$ cat src/rtl/pixel_stream_tx_pkg.sv
// pixel_stream_tx_pkg
// Shared types and constants for the pixel stream transmitter.
//   tx_state_t : FSM state encoding (IDLE / RUN)
//   pixel_t    : one {B,G,R} pixel, `PIXEL_SIZE bits wide
//   cnt_width  : bits needed to hold a counter running 0..n-1
// `PIXEL_SIZE / `WORD_SIZE normally arrive from global.vh; the guarded
// defaults below keep this slice self-contained.
// Optional feature macro (used by pixel_stream_tx): PIXEL_TX_TEST_PATTERN_EN.

`ifndef PIXEL_SIZE
`define PIXEL_SIZE 24
`endif
`ifndef WORD_SIZE
`define WORD_SIZE 8
`endif

package pixel_stream_tx_pkg;

    localparam int PIXEL_W = `PIXEL_SIZE;
    localparam int WORD_W  = `WORD_SIZE;

    typedef enum logic {
        IDLE = 1'b0,
        RUN  = 1'b1
    } tx_state_t;

    typedef logic [PIXEL_W-1:0] pixel_t;

    function automatic int cnt_width(input int n);
        return (n < 2) ? 1 : $clog2(n);
    endfunction

endpackage

$ cat src/rtl/pixel_stream_tx_if.sv
// pixel_stream_tx_if
// Bundles the upstream pixel handshake and the raster video output.
//   in_valid / in_ready / in_data : upstream pixel push handshake
//   hsync / vsync / en / data     : registered raster output
// Modports:
//   master : the side that feeds pixels and watches the video output
//   slave  : the transmitter itself

`ifndef PIXEL_SIZE
`define PIXEL_SIZE 24
`endif

interface pixel_stream_tx_if;
    import pixel_stream_tx_pkg::*;

    logic   in_valid;
    logic   in_ready;
    pixel_t in_data;
    logic   hsync;
    logic   vsync;
    logic   en;
    pixel_t data;

    modport master (
        output in_valid, in_data,
        input  in_ready, hsync, vsync, en, data
    );

    modport slave (
        input  in_valid, in_data,
        output in_ready, hsync, vsync, en, data
    );

endinterface

$ cat src/rtl/pixel_fifo.sv
// pixel_fifo
// Show-ahead synchronous FIFO holding upstream pixels.
//   clk, reset : clock and synchronous active-high reset (empties the FIFO)
//   push/wdata : write request; accepted when not full, or when full and
//                a pop happens in the same cycle
//   pop        : read request; ignored when empty
//   rdata      : head entry, valid whenever empty=0
//   full/empty : occupancy flags
// DEPTH must be a power of 2 and at least 2 so the pointers wrap naturally.

module pixel_fifo #(
    parameter int WIDTH = 24,
    parameter int DEPTH = 16
) (
    input  logic             clk,
    input  logic             reset,
    input  logic             push,
    input  logic             pop,
    input  logic [WIDTH-1:0] wdata,
    output logic [WIDTH-1:0] rdata,
    output logic             full,
    output logic             empty
);

    localparam int AW = $clog2(DEPTH);

    logic [WIDTH-1:0] mem [DEPTH];
    logic [AW-1:0]    wr_ptr;
    logic [AW-1:0]    rd_ptr;
    logic [AW:0]      count;
    logic             do_push;
    logic             do_pop;

    // A full FIFO may still take a write when the head leaves in the same cycle.
    assign do_pop  = pop && !empty;
    assign do_push = push && (!full || do_pop);
    assign full    = (count == (AW+1)'(DEPTH));
    assign empty   = (count == '0);
    assign rdata   = mem[rd_ptr];

    always_ff @(posedge clk) begin
        if (reset) begin
            wr_ptr <= '0;
            rd_ptr <= '0;
            count  <= '0;
        end else begin
            if (do_push) begin
                wr_ptr <= wr_ptr + AW'(1);
            end
            if (do_pop) begin
                rd_ptr <= rd_ptr + AW'(1);
            end
            count <= count + (AW+1)'(do_push) - (AW+1)'(do_pop);
        end
    end

    // Storage carries no reset; only the pointers define what is valid.
    always_ff @(posedge clk) begin
        if (do_push) begin
            mem[wr_ptr] <= wdata;
        end
    end

endmodule

$ cat src/rtl/pixel_stream_tx.sv
// pixel_stream_tx
// Streams buffered pixels out as a raster: hblank blank cycles then width
// active cycles per line, vblank blank lines then height active lines per
// frame. Frames repeat back to back until a stop request ends the stream at
// a frame boundary.
// Ports:
//   clk, reset  : clock and synchronous active-high reset
//   start       : begin streaming (ignored while running)
//   stop        : end the stream after the current frame
//   bus (slave) : in_valid/in_ready/in_data pixel input,
//                 hsync/vsync/en/data registered video output
//   busy        : high while streaming
//   underflow   : sticky, an active slot found the FIFO empty
//   pattern_sel : (PIXEL_TX_TEST_PATTERN_EN only) send a horizontal gray
//                 ramp instead of FIFO pixels
// Optional feature macro: PIXEL_TX_TEST_PATTERN_EN.

`ifndef PIXEL_SIZE
`define PIXEL_SIZE 24
`endif
`ifndef WORD_SIZE
`define WORD_SIZE 8
`endif

module pixel_stream_tx
    import pixel_stream_tx_pkg::*;
#(
    parameter int width      = 640,
    parameter int height     = 480,
    parameter int hblank     = 16,
    parameter int vblank     = 2,
    parameter int fifo_depth = 16
) (
    input  logic              clk,
    input  logic              reset,
    input  logic              start,
    input  logic              stop,
`ifdef PIXEL_TX_TEST_PATTERN_EN
    input  logic              pattern_sel,
`endif
    pixel_stream_tx_if.slave  bus,
    output logic              busy,
    output logic              underflow
);

    localparam int H_TOTAL = hblank + width;
    localparam int V_TOTAL = vblank + height;
    localparam int HW      = cnt_width(H_TOTAL);
    localparam int VW      = cnt_width(V_TOTAL);

    localparam logic [HW-1:0] H_LAST  = HW'(H_TOTAL - 1);
    localparam logic [HW-1:0] H_BLANK = HW'(hblank);
    localparam logic [VW-1:0] V_LAST  = VW'(V_TOTAL - 1);
    localparam logic [VW-1:0] V_BLANK = VW'(vblank);

    tx_state_t      state;
    logic [HW-1:0]  hcnt;
    logic [VW-1:0]  vcnt;
    logic           stop_req;

    logic           hsync_q;
    logic           vsync_q;
    logic           en_q;
    pixel_t         data_q;

    logic           active;
    logic           use_pattern;
    pixel_t         pattern_px;
    logic           fifo_push;
    logic           fifo_pop;
    logic           fifo_full;
    logic           fifo_empty;
    pixel_t         fifo_rdata;
    pixel_t         slot_data;
    logic           frame_last;

    assign active     = (state == RUN) && (vcnt >= V_BLANK) && (hcnt >= H_BLANK);
    assign frame_last = (hcnt == H_LAST) && (vcnt == V_LAST);

`ifdef PIXEL_TX_TEST_PATTERN_EN
    logic [WORD_W-1:0] ramp;
    // Ramp value is the column index within the active part of the line.
    assign ramp        = WORD_W'(hcnt - H_BLANK);
    assign use_pattern = pattern_sel;
    assign pattern_px  = {3{ramp}};
`else
    assign use_pattern = 1'b0;
    assign pattern_px  = '0;
`endif

    // Test-pattern slots leave the FIFO alone; empty slots pop nothing.
    assign fifo_pop     = active && !use_pattern && !fifo_empty;
    assign bus.in_ready = !fifo_full || fifo_pop;
    assign fifo_push    = bus.in_valid && bus.in_ready;

    always_comb begin
        slot_data = '0;
        if (active) begin
            if (use_pattern) begin
                slot_data = pattern_px;
            end else if (!fifo_empty) begin
                slot_data = fifo_rdata;
            end
        end
    end

    pixel_fifo #(
        .WIDTH (PIXEL_W),
        .DEPTH (fifo_depth)
    ) u_fifo (
        .clk   (clk),
        .reset (reset),
        .push  (fifo_push),
        .pop   (fifo_pop),
        .wdata (bus.in_data),
        .rdata (fifo_rdata),
        .full  (fifo_full),
        .empty (fifo_empty)
    );

    // Raster FSM. Outputs are registered from the counter state of the
    // current cycle, so they trail the counters by one clock. A stop that
    // arrives on the final cycle of a frame still takes effect there.
    always_ff @(posedge clk) begin
        if (reset) begin
            state     <= IDLE;
            hcnt      <= '0;
            vcnt      <= '0;
            stop_req  <= 1'b0;
            busy      <= 1'b0;
            underflow <= 1'b0;
            hsync_q   <= 1'b0;
            vsync_q   <= 1'b0;
            en_q      <= 1'b0;
            data_q    <= '0;
        end else begin
            case (state)
                IDLE: begin
                    hsync_q <= 1'b0;
                    vsync_q <= 1'b0;
                    en_q    <= 1'b0;
                    data_q  <= '0;
                    hcnt    <= '0;
                    vcnt    <= '0;
                    if (start) begin
                        state     <= RUN;
                        busy      <= 1'b1;
                        underflow <= 1'b0;
                        stop_req  <= stop;
                    end
                end
                RUN: begin
                    hsync_q <= (hcnt == '0);
                    vsync_q <= (vcnt == '0);
                    en_q    <= active;
                    data_q  <= slot_data;
                    if (active && !use_pattern && fifo_empty) begin
                        underflow <= 1'b1;
                    end
                    if (stop) begin
                        stop_req <= 1'b1;
                    end
                    if (frame_last && (stop_req || stop)) begin
                        state    <= IDLE;
                        busy     <= 1'b0;
                        stop_req <= 1'b0;
                        hcnt     <= '0;
                        vcnt     <= '0;
                    end else if (hcnt == H_LAST) begin
                        hcnt <= '0;
                        vcnt <= (vcnt == V_LAST) ? '0 : vcnt + VW'(1);
                    end else begin
                        hcnt <= hcnt + HW'(1);
                    end
                end
                default: begin
                    state <= IDLE;
                end
            endcase
        end
    end

    assign bus.hsync = hsync_q;
    assign bus.vsync = vsync_q;
    assign bus.en    = en_q;
    assign bus.data  = data_q;

endmodule

$ cat src/flat_wrapper.sv
// flat-port wrapper written by rule: the top's interface ports become plain ports
module pixel_stream_tx_flat import pixel_stream_tx_pkg::*;
#(
    parameter int width      = 640,
    parameter int height     = 480,
    parameter int hblank     = 16,
    parameter int vblank     = 2,
    parameter int fifo_depth = 16
)
  (clk, reset, start, stop, busy, underflow, bus_in_valid, bus_in_data, bus_in_ready, bus_hsync, bus_vsync, bus_en, bus_data);
  pixel_stream_tx_if bus_i ();
  input  logic clk;
  input  logic reset;
  input  logic start;
  input  logic stop;
  output logic busy;
  output logic underflow;
  input wire logic [$bits(bus_i.in_valid)-1:0] bus_in_valid;
  input wire logic [$bits(bus_i.in_data)-1:0] bus_in_data;
  output wire logic [$bits(bus_i.in_ready)-1:0] bus_in_ready;
  output wire logic [$bits(bus_i.hsync)-1:0] bus_hsync;
  output wire logic [$bits(bus_i.vsync)-1:0] bus_vsync;
  output wire logic [$bits(bus_i.en)-1:0] bus_en;
  output wire logic [$bits(bus_i.data)-1:0] bus_data;
  assign bus_i.in_valid = bus_in_valid;
  assign bus_i.in_data = bus_in_data;
  assign bus_in_ready = bus_i.in_ready;
  assign bus_hsync = bus_i.hsync;
  assign bus_vsync = bus_i.vsync;
  assign bus_en = bus_i.en;
  assign bus_data = bus_i.data;
  pixel_stream_tx #(.width(width), .height(height), .hblank(hblank), .vblank(vblank), .fifo_depth(fifo_depth)) u_core (.clk(clk), .reset(reset), .start(start), .stop(stop), .bus(bus_i), .busy(busy), .underflow(underflow));
endmodule
$ cat config.mk
export PLATFORM = asap7
export DESIGN_NAME = pixel_stream_tx_flat
export DESIGN_NICKNAME = d
export VERILOG_FILES = /design/src/rtl/pixel_stream_tx_pkg.sv /design/src/rtl/pixel_stream_tx_if.sv /design/src/rtl/pixel_fifo.sv /design/src/rtl/pixel_stream_tx.sv /design/src/flat_wrapper.sv
export SDC_FILE = /design/constraint.sdc
export NUM_CORES = 1
export LEC_CHECK = 0
export BUFFER_PORTS_ARGS = -buffer_cell BUFx2_ASAP7_75t_R
export CAP_MARGIN = 20
export CORE_UTILIZATION = 50
export CORNER = BC
export DETAILED_ROUTE_END_ITERATION = 8
export GPL_TIMING_DRIVEN = 0
export PLACE_DENSITY = 0.77
export RECOVER_POWER = 25
export SYNTH_ARGS = -nofsm -noshare
export SYNTH_HDL_FRONTEND = slang
export SYNTH_SLANG_ARGS = --single-unit
$ cat constraint.sdc
# times in ps, capacitances in fF
create_clock -name clk -period 350 [get_ports clk]
set_clock_uncertainty 5 [all_clocks]
set_input_delay 105 -clock clk [delete_from_list [all_inputs] [get_ports clk]]
set_output_delay 105 -clock clk [all_outputs]
set_load 0.5 [all_outputs]
* Word-level counts from Yosys, hierarchy flattened
Memories as Yosys holds them, arrays and structs flattened. A register that Yosys moved wholly into a read port is not among the register bits.
Cells that the tools add are included.
** Storage, ports and cells
- Flip-flop bits (word level) :: 63
- Memory bits (writable) :: 384
- Bits of input ports :: 29
- Memories :: 1
- Output and inout bits :: 30
** Operators by class
- Magnitude comparators :: 2
- Reduce and logical (&&, ||, !) cells :: 20
- Add/subtract/negate cells :: 6
- Multiplexer cells :: 30
- Equality and inequality tests :: 8
- Bitwise operators :: 1
** Memory list
- u_core.u_fifo.mem :: words 16, bits a word 24, read ports 1, clocked after Yosys merged registers in 1, write ports 1, RTL line pixel_fifo.sv:27 : logic [WIDTH-1:0] mem [DEPTH];
** Operator list (count)
- 24-bit 2-to-1 mux :: 2
- 24-bit one-hot mux with 2 select lines :: 1
- 9-bit 2-to-1 mux :: 3
- 10-bit 2-to-1 mux :: 2
- 10-bit one-hot mux with 2 select lines :: 1
- 9-bit one-hot mux with 2 select lines :: 1
- 1-bit one-hot mux with 2 select lines :: 7
- 1-bit 2-to-1 mux :: 11
- 10-bit by 1-bit adder with 10-bit output, second input constant :: 1
- 10-bit equality test, second input constant :: 1
- 10-bit by 5-bit greater-or-equal comparator with 1-bit output, second input constant :: 1
- 10-bit logical NOT :: 1
- 9-bit by 1-bit adder with 9-bit output, second input constant :: 1
- 9-bit equality test, second input constant :: 1
- 9-bit by 2-bit greater-or-equal comparator with 1-bit output, second input constant :: 1
- 1-bit logical AND :: 9
- 9-bit logical NOT :: 1
- 4-bit by 1-bit adder with 4-bit output, second input constant :: 2
- 4-bit 2-to-1 mux :: 2
- 2-bit != test, second input constant :: 3
- 3-bit != test, second input constant :: 2
- 2-bit AND reduction :: 3
- 5-bit by 1-bit adder with 5-bit output :: 1
- 5-bit equality test, second input constant :: 1
- other kinds (5) :: 8

* Depth between registers and ports, before layout
Gate-level depths: netlist of run 1.
- Word-level depth :: 9
- Gate-level depth with buffers :: 12

* Cells and area by module
A second synthesis of run 1 with hierarchy kept.
** Second synthesis, totals
- Cells, all modules :: 2394
- Area, all modules :: 314.403 sq um
** Modules (own cells, without submodules)
- pixel_fifo :: times used 1, cells an instance 2179, sequential area each 116.932 sq um, area each 285.535 sq um
- pixel_stream_tx :: times used 1, cells an instance 215, sequential area each 14.580 sq um, area each 28.868 sq um

* Least setup slack after synthesis of run 1
No wires, ideal clock.
- Path kind :: register to register
- Start point :: reg u_core.hcnt[4]
- End point :: reg u_core.u_fifo.count[2]
- Clock period less this slack :: 290.2 ps
- Stages on the path, launching flop included :: 12
- Setup slack :: 59.8 ps
- Required time :: 330.0 ps
- Data arrival time :: 270.2 ps
- Cell sequence :: DFFHQNx1 -> AND4x2 -> AO221x1 -> BUFx2 -> OR3x1 -> BUFx2 -> OAI21x1 -> AND2x2 -> FAx1 -> XNOR2x2 -> XNOR2x2 -> AND2x2
** Between the ends
- Word-level cells in the longest chain between the ends :: 8
- Elaborated cells between the ends (all ways) :: 10
- Those cells by class :: add/sub: 2; order compare: 1; reduce/logical: 7
** Ends and longest elaborated chain
- from (decl) :: RTL line pixel_stream_tx.sv:57 : logic [HW-1:0] hcnt;
- from (signal assigned) :: RTL line pixel_stream_tx.sv:173 : hcnt <= hcnt + HW'(1);
- 10-bit by 5-bit greater-or-equal comparator with 1-bit output (*) :: RTL line pixel_stream_tx.sv:77 : assign active = (state == RUN) && (vcnt >= V_BLANK) && (hcnt >= H_BLANK);
- 1-bit logical AND (*) :: RTL line pixel_stream_tx.sv:77
- 1-bit logical AND (*) :: RTL line pixel_stream_tx.sv:92 : assign fifo_pop = active && !use_pattern && !fifo_empty;
- 1-bit logical OR / 1-bit logical AND (equally long branches) :: RTL line pixel_stream_tx.sv:93, pixel_fifo.sv:35
- 1-bit logical AND / 1-bit logical OR (equally long branches) :: RTL line pixel_stream_tx.sv:94, pixel_fifo.sv:36
- 1-bit logical AND :: RTL line pixel_fifo.sv:36 : assign do_push = push && (!full || do_pop);
- 5-bit by 1-bit adder with 5-bit output :: RTL line pixel_fifo.sv:53 : count <= count + (AW+1)'(do_push) - (AW+1)'(do_pop);
- 5-bit by 1-bit subtractor with 5-bit output (*) :: RTL line pixel_fifo.sv:53
- to (signal assigned) :: RTL line pixel_fifo.sv:53
- to (decl) :: RTL line pixel_fifo.sv:30 : logic [AW:0] count;
Every way passes the cells marked *; elsewhere a longest branch is shown, timed or not.
A chain may end at the register's enable or synchronous reset.

* Worst setup path after layout of run 1
- Start point :: reg u_core.u_fifo.count[1]
- End point :: out bus_in_ready
** Between the ends
- Word-level cells in the longest chain between the ends :: 4
- Elaborated cells between the ends (all ways) :: 6
- Those cells by class :: eq/ne: 1; reduce/logical: 5
** Ends and longest elaborated chain
- 5-bit logical NOT :: RTL line pixel_fifo.sv:38 : assign empty = (count == '0);
- 1-bit logical NOT :: RTL line pixel_stream_tx.sv:92
- 1-bit logical AND :: RTL line pixel_stream_tx.sv:92
- 1-bit logical OR (*) :: RTL line pixel_stream_tx.sv:93 : assign bus.in_ready = !fifo_full || fifo_pop;
- to (decl) :: RTL line flat_wrapper.sv:20 : output wire logic [$bits(bus_i.in_ready)-1:0] bus_in_ready;
Marked as above.

==> impl_metrics.py, run 1 <==
metrics = {
    "outcome": {
        "status": "finished clean",
    },
    "pwr": {
        "powerDensity_mw_per_mm2": 14300,
        "p_int_w": 0.00352,
        "clkPwrFrac": 0.303,
        "seqPwrFrac": 0.520,
        "power_leakage_nw": 232,
        "combPwrFrac": 0.177,
        "power_switching_w": 0.00122,
        "peakVddDrop_uv": 6060,
        "p_sw_frac": 0.257,
    },
    "global_route": {
        "grt_first_pass_wirelength_um": 12100,
        "grt_pass1_vias": 21100,
        "grtUsageTotal": 0.131,
        "grt_start_max_net_pins": 25,
        "globalRouteOverflowTotal": 0,
    },
    "routing": {
        "finalWirelength_um": 8290,
        "routed-wl-m4_um": 1130,
        "wl_per_cell_um": 2.90,
        "wl_m3_um": 4050,
        "drc": 0,
        "vias": 24300,
        "avgViaCountPerCell": 8.47,
        "drt-initial-drc-count": 587,
        "postRouteAntennaNets": 0,
        "route.layer.m2.wl_um": 2890,
        "first_pass_iters": 4,
    },
    "placed_design": {
        "dp_slack_ps": 40.4,
        "routabilityCongestion": 0.623,
        "io_buffers": 57,
        "dpl.hpwl_um": 6120,
    },
    "logic_synthesis": {
        "avgSynthCellArea_um2": 0.122,
        "synth_nets": 2609,
        "ys_ff_latch": 451,
        "syn_inst": 2579,
        "seq_area_frac_synth": 0.418,
        "synth_warnings": 1,
        "syn_area_um2": 314,
        "synth.distinct_cells": 34,
    },
    "finish": {
        "drive_gt1_frac": 0.267,
        "register_area_um2": 132,
        "n_antenna_cell": 0,
        "syn_to_final_growth_pct": 5.74,
        "fillers": 3118,
        "nNetsFinal": 2693,
        "layout_commonest_cell": "DFFHQNx1",
        "multi_input_area_um2": 144,
        "final_cell_mix": "DFFHQNx1 (451), INVx1 (410), AND3x1 (351)",
    },
    "clock_tree": {
        "root_buffer": "BUFx8",
        "cts_tree": "built",
        "cts-buffers-inserted": 24,
        "clk_pin_slew_ps": 15,
        "clock-sinks": 451,
        "clk_latency_ps": 74,
        "h-tree-depth": 1,
        "cts_buffer_depth": 3,
    },
    "critical_path": {
        "worstPathRequired_ps": 240,
        "worst_setup_path_start_kind": "register",
        "critPathKind": "reg2out",
        "reg2reg_depth": 9,
        "arrival_ps": 221,
        "critical_path.cell_chain": "AND4x1 -> NAND2x1 -> OR2x2 -> BUFx2",
        "critPathMaxFanout": 7,
        "crit_path_end_kind": "output pin",
        "slowest_stage": "DFFHQNx1",
        "critPathMaxStageDelay_ps": 58,
    },
    "timing": {
        "rsz0062_at_grt": "false",
        "setup_viol": 0,
        "fin_crit_sh": 0.945,
        "tns_ps": 0,
        "finalHoldViolations": 0,
        "fmax_mhz": 3020,
        "maxSlewHeadroom": 0.723,
        "slew_violations": 0,
        "layout_min_cycle_time_ps": 331,
        "layout_setup_ws_ps": 19.3,
        "worst_pin_slew_ps": 88.6,
    },
    "floorplanning": {
        "fp.dieH_um": 27.1,
        "core_um2": 621,
        "dieArea_um2": 733,
        "die_width_um": 27.1,
        "num_rows": 92,
        "pin_count": 59,
        "initial_core_util": 0.506,
    },
    "hold_path": {
        "min_path_cells": 1,
        "hold_path.class": "reg2reg",
    },
    "job": {
        "drv_cap": 0,
    },
}
[final timing paths]
path	slack (ps)	startpoint	end
min reg2reg	38	u_core.stop_req	u_core.stop_req
max	19	u_core.u_fifo.count[1]	bus_in_ready
min	38	u_core.stop_req	u_core.stop_req
max reg2reg	25	u_core.hcnt[4]	u_core.u_fifo.mem[10][16]
[power by group through the flow]
stage               combinational, W  clock, W  sequential (W)
floorplan                   0.000716         0         0.00252
detailed placement          0.000828         0         0.00253
global route                0.000867   0.00148         0.00247
CTS                         0.000834   0.00142         0.00247
finish                      0.000839   0.00143         0.00246
global placement            0.000817         0         0.00253
[final cells by class]
type / count / share of cell area
plain buffers: 229 / 0.0593
clock buffers: 36 / 0.0277
clock inverters: 5 / 0.00110
inverters: 410 / 0.0540
multi-input cells: 1489 / 0.433
flip-flops and latches: 451 / 0.396
well taps: 184 / 0.0161
repair buffers: 58 / 0.0127
[what timing repair did]
item,in CTS,in global routing
setup endpoints to repair,1,0
gates resized for setup,0,0
setup buffers,1,0
hold buffers,0,0
[flip-flops by register name, summed over array words and instances, names as in the netlist, 4 cells and up, named ones only]
| register | flops |
|---|---|
| u_core.u_fifo.count | 5 |
| u_core.bus.data | 24 |
| u_core.vcnt | 9 |
| u_core.u_fifo.mem | 384 |
| u_core.u_fifo.rd_ptr | 4 |
| u_core.hcnt | 10 |
| u_core.u_fifo.wr_ptr | 4 |
[stage by stage]
stage	cells	total power [W]	hold slack, ps	utilization	instance area (µm²)
floorplan	2579	0.00324	35.1	-	314
CTS	2862	0.00473	38.1	0.537	333
global route	2862	0.00482	39.2	0.535	332
finish	2862	0.00474	37.8	0.535	332
global placement	2820	0.00335	36.6	0.521	324
detailed placement	2820	0.00336	37.4	0.521	324
[kinds of logic after synthesis]
| kind of cell | Yosys count | share of synthesized area |
|---|---|---|
| flip-flops | 451 | 0.418 |
| AND/OR/NAND/NOR | 742 | 0.211 |
| adder cells (fa/ha/maj) | 1 | 0.000650 |
| AO/OA/AOI/OAI | 735 | 0.241 |
| XOR/XNOR | 11 | 0.00561 |
| buffers and inverters | 639 | 0.123 |
[synthesized netlist by cell type, drive strengths merged]
cell type,instances,area share
OR2,6,0.0017
OR5,5,0.0019
AND5,2,0.00074
AO32,1,0.00037
AOI211,1,0.00056
XOR2,5,0.0026
AND3,351,0.098
AND4,7,0.0023
NOR2,18,0.0050
AND2,26,0.0076
OAI21,9,0.0033
OA21,30,0.0097
DFFHQN,451,0.42
OA211,201,0.075
XNOR2,6,0.0031
FA,1,0.00065
AO21,390,0.11
BUF,229,0.066
NAND3,1,0.00051
AOI221,1,0.00065
AOI21,100,0.037
NOR3,4,0.0020
OR3,105,0.029
OR4,2,0.00065
INV,410,0.057
NAND2,215,0.062
AO221,2,0.00093
[metal layers]
layer  track usage  share of wire
M7               0              0
M6               0        0.00012
M5          0.0215          0.026
M4          0.0250           0.14
M3           0.275           0.49
M2           0.314           0.35
[worst max-delay path: cells and delay by family, from the launching register on]
family / cells / cell delay [ps]
buf+inv: 1 / 13
flops: 1 / 58
simple gates: 3 / 75
Power figures use the tool's default switching activity.
==> run 2: changes to the inputs <==
--- a/config.mk
+++ b/config.mk
@@ -7,11 +7,11 @@
 export LEC_CHECK = 0
 export BUFFER_PORTS_ARGS = -buffer_cell BUFx2_ASAP7_75t_R
 export CAP_MARGIN = 20
-export CORE_UTILIZATION = 50
+export CORE_UTILIZATION = 60
 export CORNER = BC
 export DETAILED_ROUTE_END_ITERATION = 8
 export GPL_TIMING_DRIVEN = 0
-export PLACE_DENSITY = 0.77
+export PLACE_DENSITY = 0.88
 export RECOVER_POWER = 25
 export SYNTH_ARGS = -nofsm -noshare
 export SYNTH_HDL_FRONTEND = slang
==> run 2 against run 1 <==
Sequential power about the same. Wire length down 4.2%. Clock power fell by 3%. Clock-buffer cell count fell by 5. Core utilization rose by 10 points. Global-route usage is 1.9 points higher. Critical path type unchanged.
==> impl_metrics.py, run 2 (synthesis gave the netlist of run 1 again) <==
metrics = {
    "pwr": {
        "finalPower_w": 0.00470,
        "peakVddDrop_uv": 5880,
        "power_leakage_nw": 231,
        "powerDensity_mw_per_mm2": 14200,
    },
    "finish": {
        "largest_reg_flops": 384,
        "final_cell_mix": "DFFHQNx1 (451), INVx1 (410), AND3x1 (351)",
        "layout_commonest_cell": "DFFHQNx1",
        "nNetsFinal": 2692,
        "regMostFlops": "u_core.u_fifo.mem",
        "syn_to_final_growth_pct": 5.49,
        "drive_gt1_frac": 0.267,
        "n_antenna_cell": 0,
    },
    "floorplanning": {
        "fp.dieH_um": 24.9,
        "dieArea_um2": 619,
        "pin_count": 59,
        "die_width_um": 24.9,
        "initial_core_util": 0.607,
        "num_rows": 84,
        "core_um2": 518,
    },
    "critical_path": {
        "worstPathRequired_ps": 240,
        "critPathKind": "reg2out",
        "critPathMaxFanout": 7,
        "arrival_ps": 220,
        "reg2reg_depth": 9,
        "reg2reg_to": "u_core.u_fifo.mem[10][21]",
        "r2r_start": "u_core.hcnt[4]",
        "r2r_slack_ps": 27,
        "worst_setup_path_start_kind": "register",
        "crit_path_end_kind": "output pin",
    },
    "routing": {
        "vias": 24000,
        "drc": 0,
        "finalWirelength_um": 7950,
        "avgViaCountPerCell": 8.43,
        "drt-initial-drc-count": 776,
        "wl_per_cell_um": 2.79,
        "postRouteAntennaNets": 0,
        "first_pass_iters": 7,
    },
    "global_route": {
        "globalRouteOverflowTotal": 0,
        "grt_pass1_vias": 21100,
        "grtUsageTotal": 0.151,
        "grt_first_pass_wirelength_um": 11700,
        "grt_start_max_net_pins": 27,
    },
    "clock_tree": {
        "cts_buffer_depth": 3,
        "cts-buffers-inserted": 23,
        "ctsHoldBuffers": 0,
        "clock-sinks": 451,
        "post_cts_resized": 0,
        "clk_pin_slew_ps": 15,
        "cts_tree": "built",
        "root_buffer": "BUFx8",
        "cts_setup_buffers": 1,
        "h-tree-depth": 1,
        "clk_latency_ps": 78,
    },
    "hold_path": {
        "min_path_cells": 1,
        "whs_endpoint": "u_core.vcnt[7]",
        "hold_path.class": "reg2reg",
        "min_from": "u_core.vcnt[7]",
    },
    "timing": {
        "worst_pin_slew_ps": 83.9,
        "maxSlewHeadroom": 0.738,
        "tns_ps": 0,
        "rsz0062_at_grt": "false",
        "fin_crit_sh": 0.943,
        "finalHoldViolations": 0,
        "hold-worst-slack_ps": 37.4,
        "fmax_mhz": 3030,
        "slew_violations": 0,
        "setup_viol": 0,
        "layout_min_cycle_time_ps": 330,
    },
    "job": {
        "drv_cap": 0,
    },
    "placed_design": {
        "routabilityCongestion": 0.653,
        "dpl.hpwl_um": 5870,
        "io_buffers": 57,
    },
    "outcome": {
        "status": "finished clean",
    },
}
-- run 2: changes by cell type in the layout (fill, tap and decap cells not counted), sizes merged --
cell  change
INV       +5
BUF       -5
-- run 2: worst max path at each step --
| stage | start | end | slack [ps] | cells after the start |
|---|---|---|---|---|
| after detailed placement | u_core.hcnt[4] | u_core.u_fifo.count[2] | 40 | 9 |
| after global routing | u_core.hcnt[4] | bus_in_ready | 12 | 4 |
| after floorplan | u_core.hcnt[4] | u_core.u_fifo.count[2] | 60 | 11 |
| final | u_core.u_fifo.count[1] | bus_in_ready | 20 | 4 |
| after global placement | u_core.hcnt[4] | u_core.u_fifo.count[2] | 44 | 9 |
| after CTS | u_core.u_fifo.count[1] | bus_in_ready | 20 | 4 |
-- run 2: stage by stage --
stage	std cells	setup WS [ps]	util	instance area, µm²
detailed placement	2804	40.5	0.624	323
global route	2846	12.2	0.640	332
global placement	2804	43.7	0.624	323
finish	2846	20.0	0.640	332
floorplan	2579	59.8	-	314
CTS	2846	20.2	0.642	333
-- run 2: worst max-delay path, cell delays in order, from the launching register on --
cell      delay (ps)
DFFHQNx1          59
AND4x1            33
NAND2x1           19
OR2x2             22
BUFx2             13
-- run 2: area by class of cell --
| cell class | count | area, µm² |
|---|---|---|
| fillers | 2492 | 187 |
| multi-input cells | 1489 | 144 |
| flip-flops and latches | 451 | 132 |
| plain buffers | 229 | 19.7 |
| inverters | 410 | 17.9 |
| clock buffers | 31 | 8.38 |
| well taps | 168 | 4.90 |
| repair buffers | 58 | 4.23 |
| clock inverters | 10 | 0.860 |
-- run 2: per-layer routing --
layer | up-vias | track usage | wire length, µm
M7 | - | 0.00118 | 7
M6 | 2 | 0.00193 | 16
M5 | 9 | 0.0255 | 218
M4 | 199 | 0.0318 | 1250
M3 | 2358 | 0.316 | 3890
M2 | 12700 | 0.355 | 2570
M1 | 8721 | - | -
-- run 2: power breakdown --
group	switching (W)	total (W)	internal, W
sequential	0.000124	0.00246	0.00234
combinational	0.000400	0.000838	0.000438
clock	0.000704	0.00139	0.000689
total	0.00123	0.00470	0.00347
==> run 3: changes to the inputs <==
--- a/config.mk
+++ b/config.mk
@@ -11,7 +11,7 @@
 export CORNER = BC
 export DETAILED_ROUTE_END_ITERATION = 8
 export GPL_TIMING_DRIVEN = 0
-export PLACE_DENSITY = 0.88
+export PLACE_DENSITY = 0.9
 export RECOVER_POWER = 25
 export SYNTH_ARGS = -nofsm -noshare
 export SYNTH_HDL_FRONTEND = slang
==> run 3 against run 2 <==
Sequential power is essentially flat. Clock power grew 7%. Cell count is the same. Sequential share of layout area shrank 0.14 points. First-iteration DRC count shrank 13%. Maximum frequency grew 0.19%. Critical endpoint unchanged. Clock-buffer cell count grew 3. Combinational power grew 0.5%. Critical path type unchanged.
==> impl_metrics.py, run 3 (synthesis gave the netlist of run 1 again) <==
metrics = {
    "clock_tree": {
        "cts_tree": "built",
        "ctsHoldBuffers": 0,
        "post_cts_resized": 0,
        "cts-buffers-inserted": 23,
        "clk_pin_slew_ps": 16,
        "root_buffer": "BUFx8",
        "h-tree-depth": 1,
        "cts_buffer_depth": 3,
        "clk_latency_ps": 73,
        "clock-sinks": 451,
        "cts_setup_buffers": 1,
    },
    "routing": {
        "first_pass_iters": 4,
        "drc": 0,
        "route.layer.m2.wl_um": 2520,
        "avgViaCountPerCell": 8.47,
        "drt-initial-drc-count": 677,
        "vias": 24100,
        "postRouteAntennaNets": 0,
        "wl_per_cell_um": 2.80,
        "finalWirelength_um": 7960,
        "routed-wl-m4_um": 1300,
        "wl_m3_um": 3900,
    },
    "critical_path": {
        "critPathMaxFanout": 7,
        "reg2reg_depth": 9,
        "r2r_start": "u_core.hcnt[4]",
        "crit_family": "simple AND/OR/NAND/NOR gates",
        "worst-path-buf-inv": 1,
        "critPathMaxStageDelay_ps": 59,
        "worstPathRequired_ps": 240,
        "slowest_stage": "DFFHQNx1",
        "critical_path.cell_chain": "AND4x1 -> NAND2x1 -> OR2x2 -> BUFx2",
        "worst_setup_path_start_kind": "register",
        "critPathKind": "reg2out",
        "arrival_ps": 219,
        "crit_path_end_kind": "output pin",
        "reg2reg_to": "u_core.u_fifo.mem[10][17]",
        "r2r_slack_ps": 27,
    },
    "timing": {
        "fin_crit_sh": 0.941,
        "tns_ps": 0,
        "fmax_mhz": 3040,
        "finalHoldViolations": 0,
        "maxSlewHeadroom": 0.719,
        "rsz0062_at_grt": "false",
        "setup_viol": 0,
        "layout_min_cycle_time_ps": 329,
        "worst_pin_slew_ps": 90.0,
        "layout_setup_ws_ps": 20.6,
        "slew_violations": 0,
    },
    "global_route": {
        "grt_start_max_net_pins": 27,
        "grt_first_pass_wirelength_um": 11700,
        "grtUsageTotal": 0.150,
        "globalRouteOverflowTotal": 0,
        "grt_pass1_vias": 21400,
    },
    "placed_design": {
        "io_buffers": 57,
        "dp.cells": 2804,
        "dpl.hpwl_um": 5900,
        "dp_slack_ps": 40.3,
        "routabilityCongestion": 0.647,
    },
    "finish": {
        "n_antenna_cell": 0,
        "syn_to_final_growth_pct": 5.87,
        "layout_commonest_cell": "DFFHQNx1",
        "drive_gt1_frac": 0.267,
        "multi_input_area_um2": 144,
        "register_area_um2": 132,
        "fin_cells": 2846,
        "final_cell_mix": "DFFHQNx1 (451), INVx1 (410), AND3x1 (351)",
        "regMostFlops": "u_core.u_fifo.mem",
        "largest_reg_flops": 384,
        "nNetsFinal": 2692,
        "fillers": 2467,
    },
    "hold_path": {
        "min_path_cells": 1,
        "hold_path.class": "reg2reg",
        "whs_endpoint": "u_core.vcnt[7]",
        "min_from": "u_core.vcnt[7]",
    },
    "floorplanning": {
        "fp.dieH_um": 24.9,
        "core_um2": 518,
        "die_width_um": 24.9,
        "dieArea_um2": 619,
        "initial_core_util": 0.607,
        "pin_count": 59,
        "num_rows": 84,
    },
    "pwr": {
        "power_leakage_nw": 232,
        "peakVddDrop_uv": 5840,
        "finalPower_w": 0.00480,
        "powerDensity_mw_per_mm2": 14400,
    },
    "outcome": {
        "status": "finished clean",
    },
    "job": {
        "drv_cap": 0,
    },
}
==> run 3: power by group <==
group          switching, W  internal (W)  total [W]
sequential         0.000124       0.00234    0.00246
clock              0.000699      0.000793    0.00149
combinational      0.000403      0.000438   0.000842
total               0.00123       0.00357    0.00480
==> run 3: per-layer routing <==
| metal | track usage | vias up | part of all wire |
|---|---|---|---|
| M7 | 0 | - | 0 |
| M6 | 0 | 0 | 0.00050 |
| M5 | 0.0279 | 6 | 0.030 |
| M4 | 0.0357 | 205 | 0.16 |
| M3 | 0.318 | 2462 | 0.49 |
| M2 | 0.348 | 12700 | 0.32 |
| M1 | - | 8721 | - |
==> run 3: worst register-to-register path: stages, from the launching register on <==
cell      delay (ps)
DFFHQNx1          53
AND4x1            37
AOI221x1          23
BUFx2             29
OA211x2           26
BUFx2             33
BUFx2             46
BUFx12f           30
AND3x1            20
AO21x2            17
==> run 3: worst max-delay path by stage <==
stage,from,endpoint,depth (start not counted)
floorplan,u_core.hcnt[4],u_core.u_fifo.count[2],11
global placement,u_core.hcnt[4],u_core.u_fifo.count[2],9
detailed placement,u_core.hcnt[4],u_core.u_fifo.count[2],9
CTS,u_core.u_fifo.count[1],bus_in_ready,4
global route,u_core.u_fifo.count[1],bus_in_ready,4
finish,u_core.u_fifo.count[1],bus_in_ready,4
==> run 3: final cells by class <==
class / count / area share
buffer: 229 / 0.0592
clock inverter: 7 / 0.00237
multi-input combinational: 1489 / 0.433
sequential: 451 / 0.395
tap: 168 / 0.0147
clock buffer: 34 / 0.0290
inverter: 410 / 0.0539
timing repair buffer: 58 / 0.0127
==> run 3: stage by stage <==
step	utilization	instance area [µm²]	hold WS (ps)
after floorplan	-	314	35.1
after global placement	0.624	323	36.2
after detailed placement	0.624	323	36.5
after CTS	0.644	334	37.2
after global routing	0.642	333	39.1
final	0.642	333	37.2
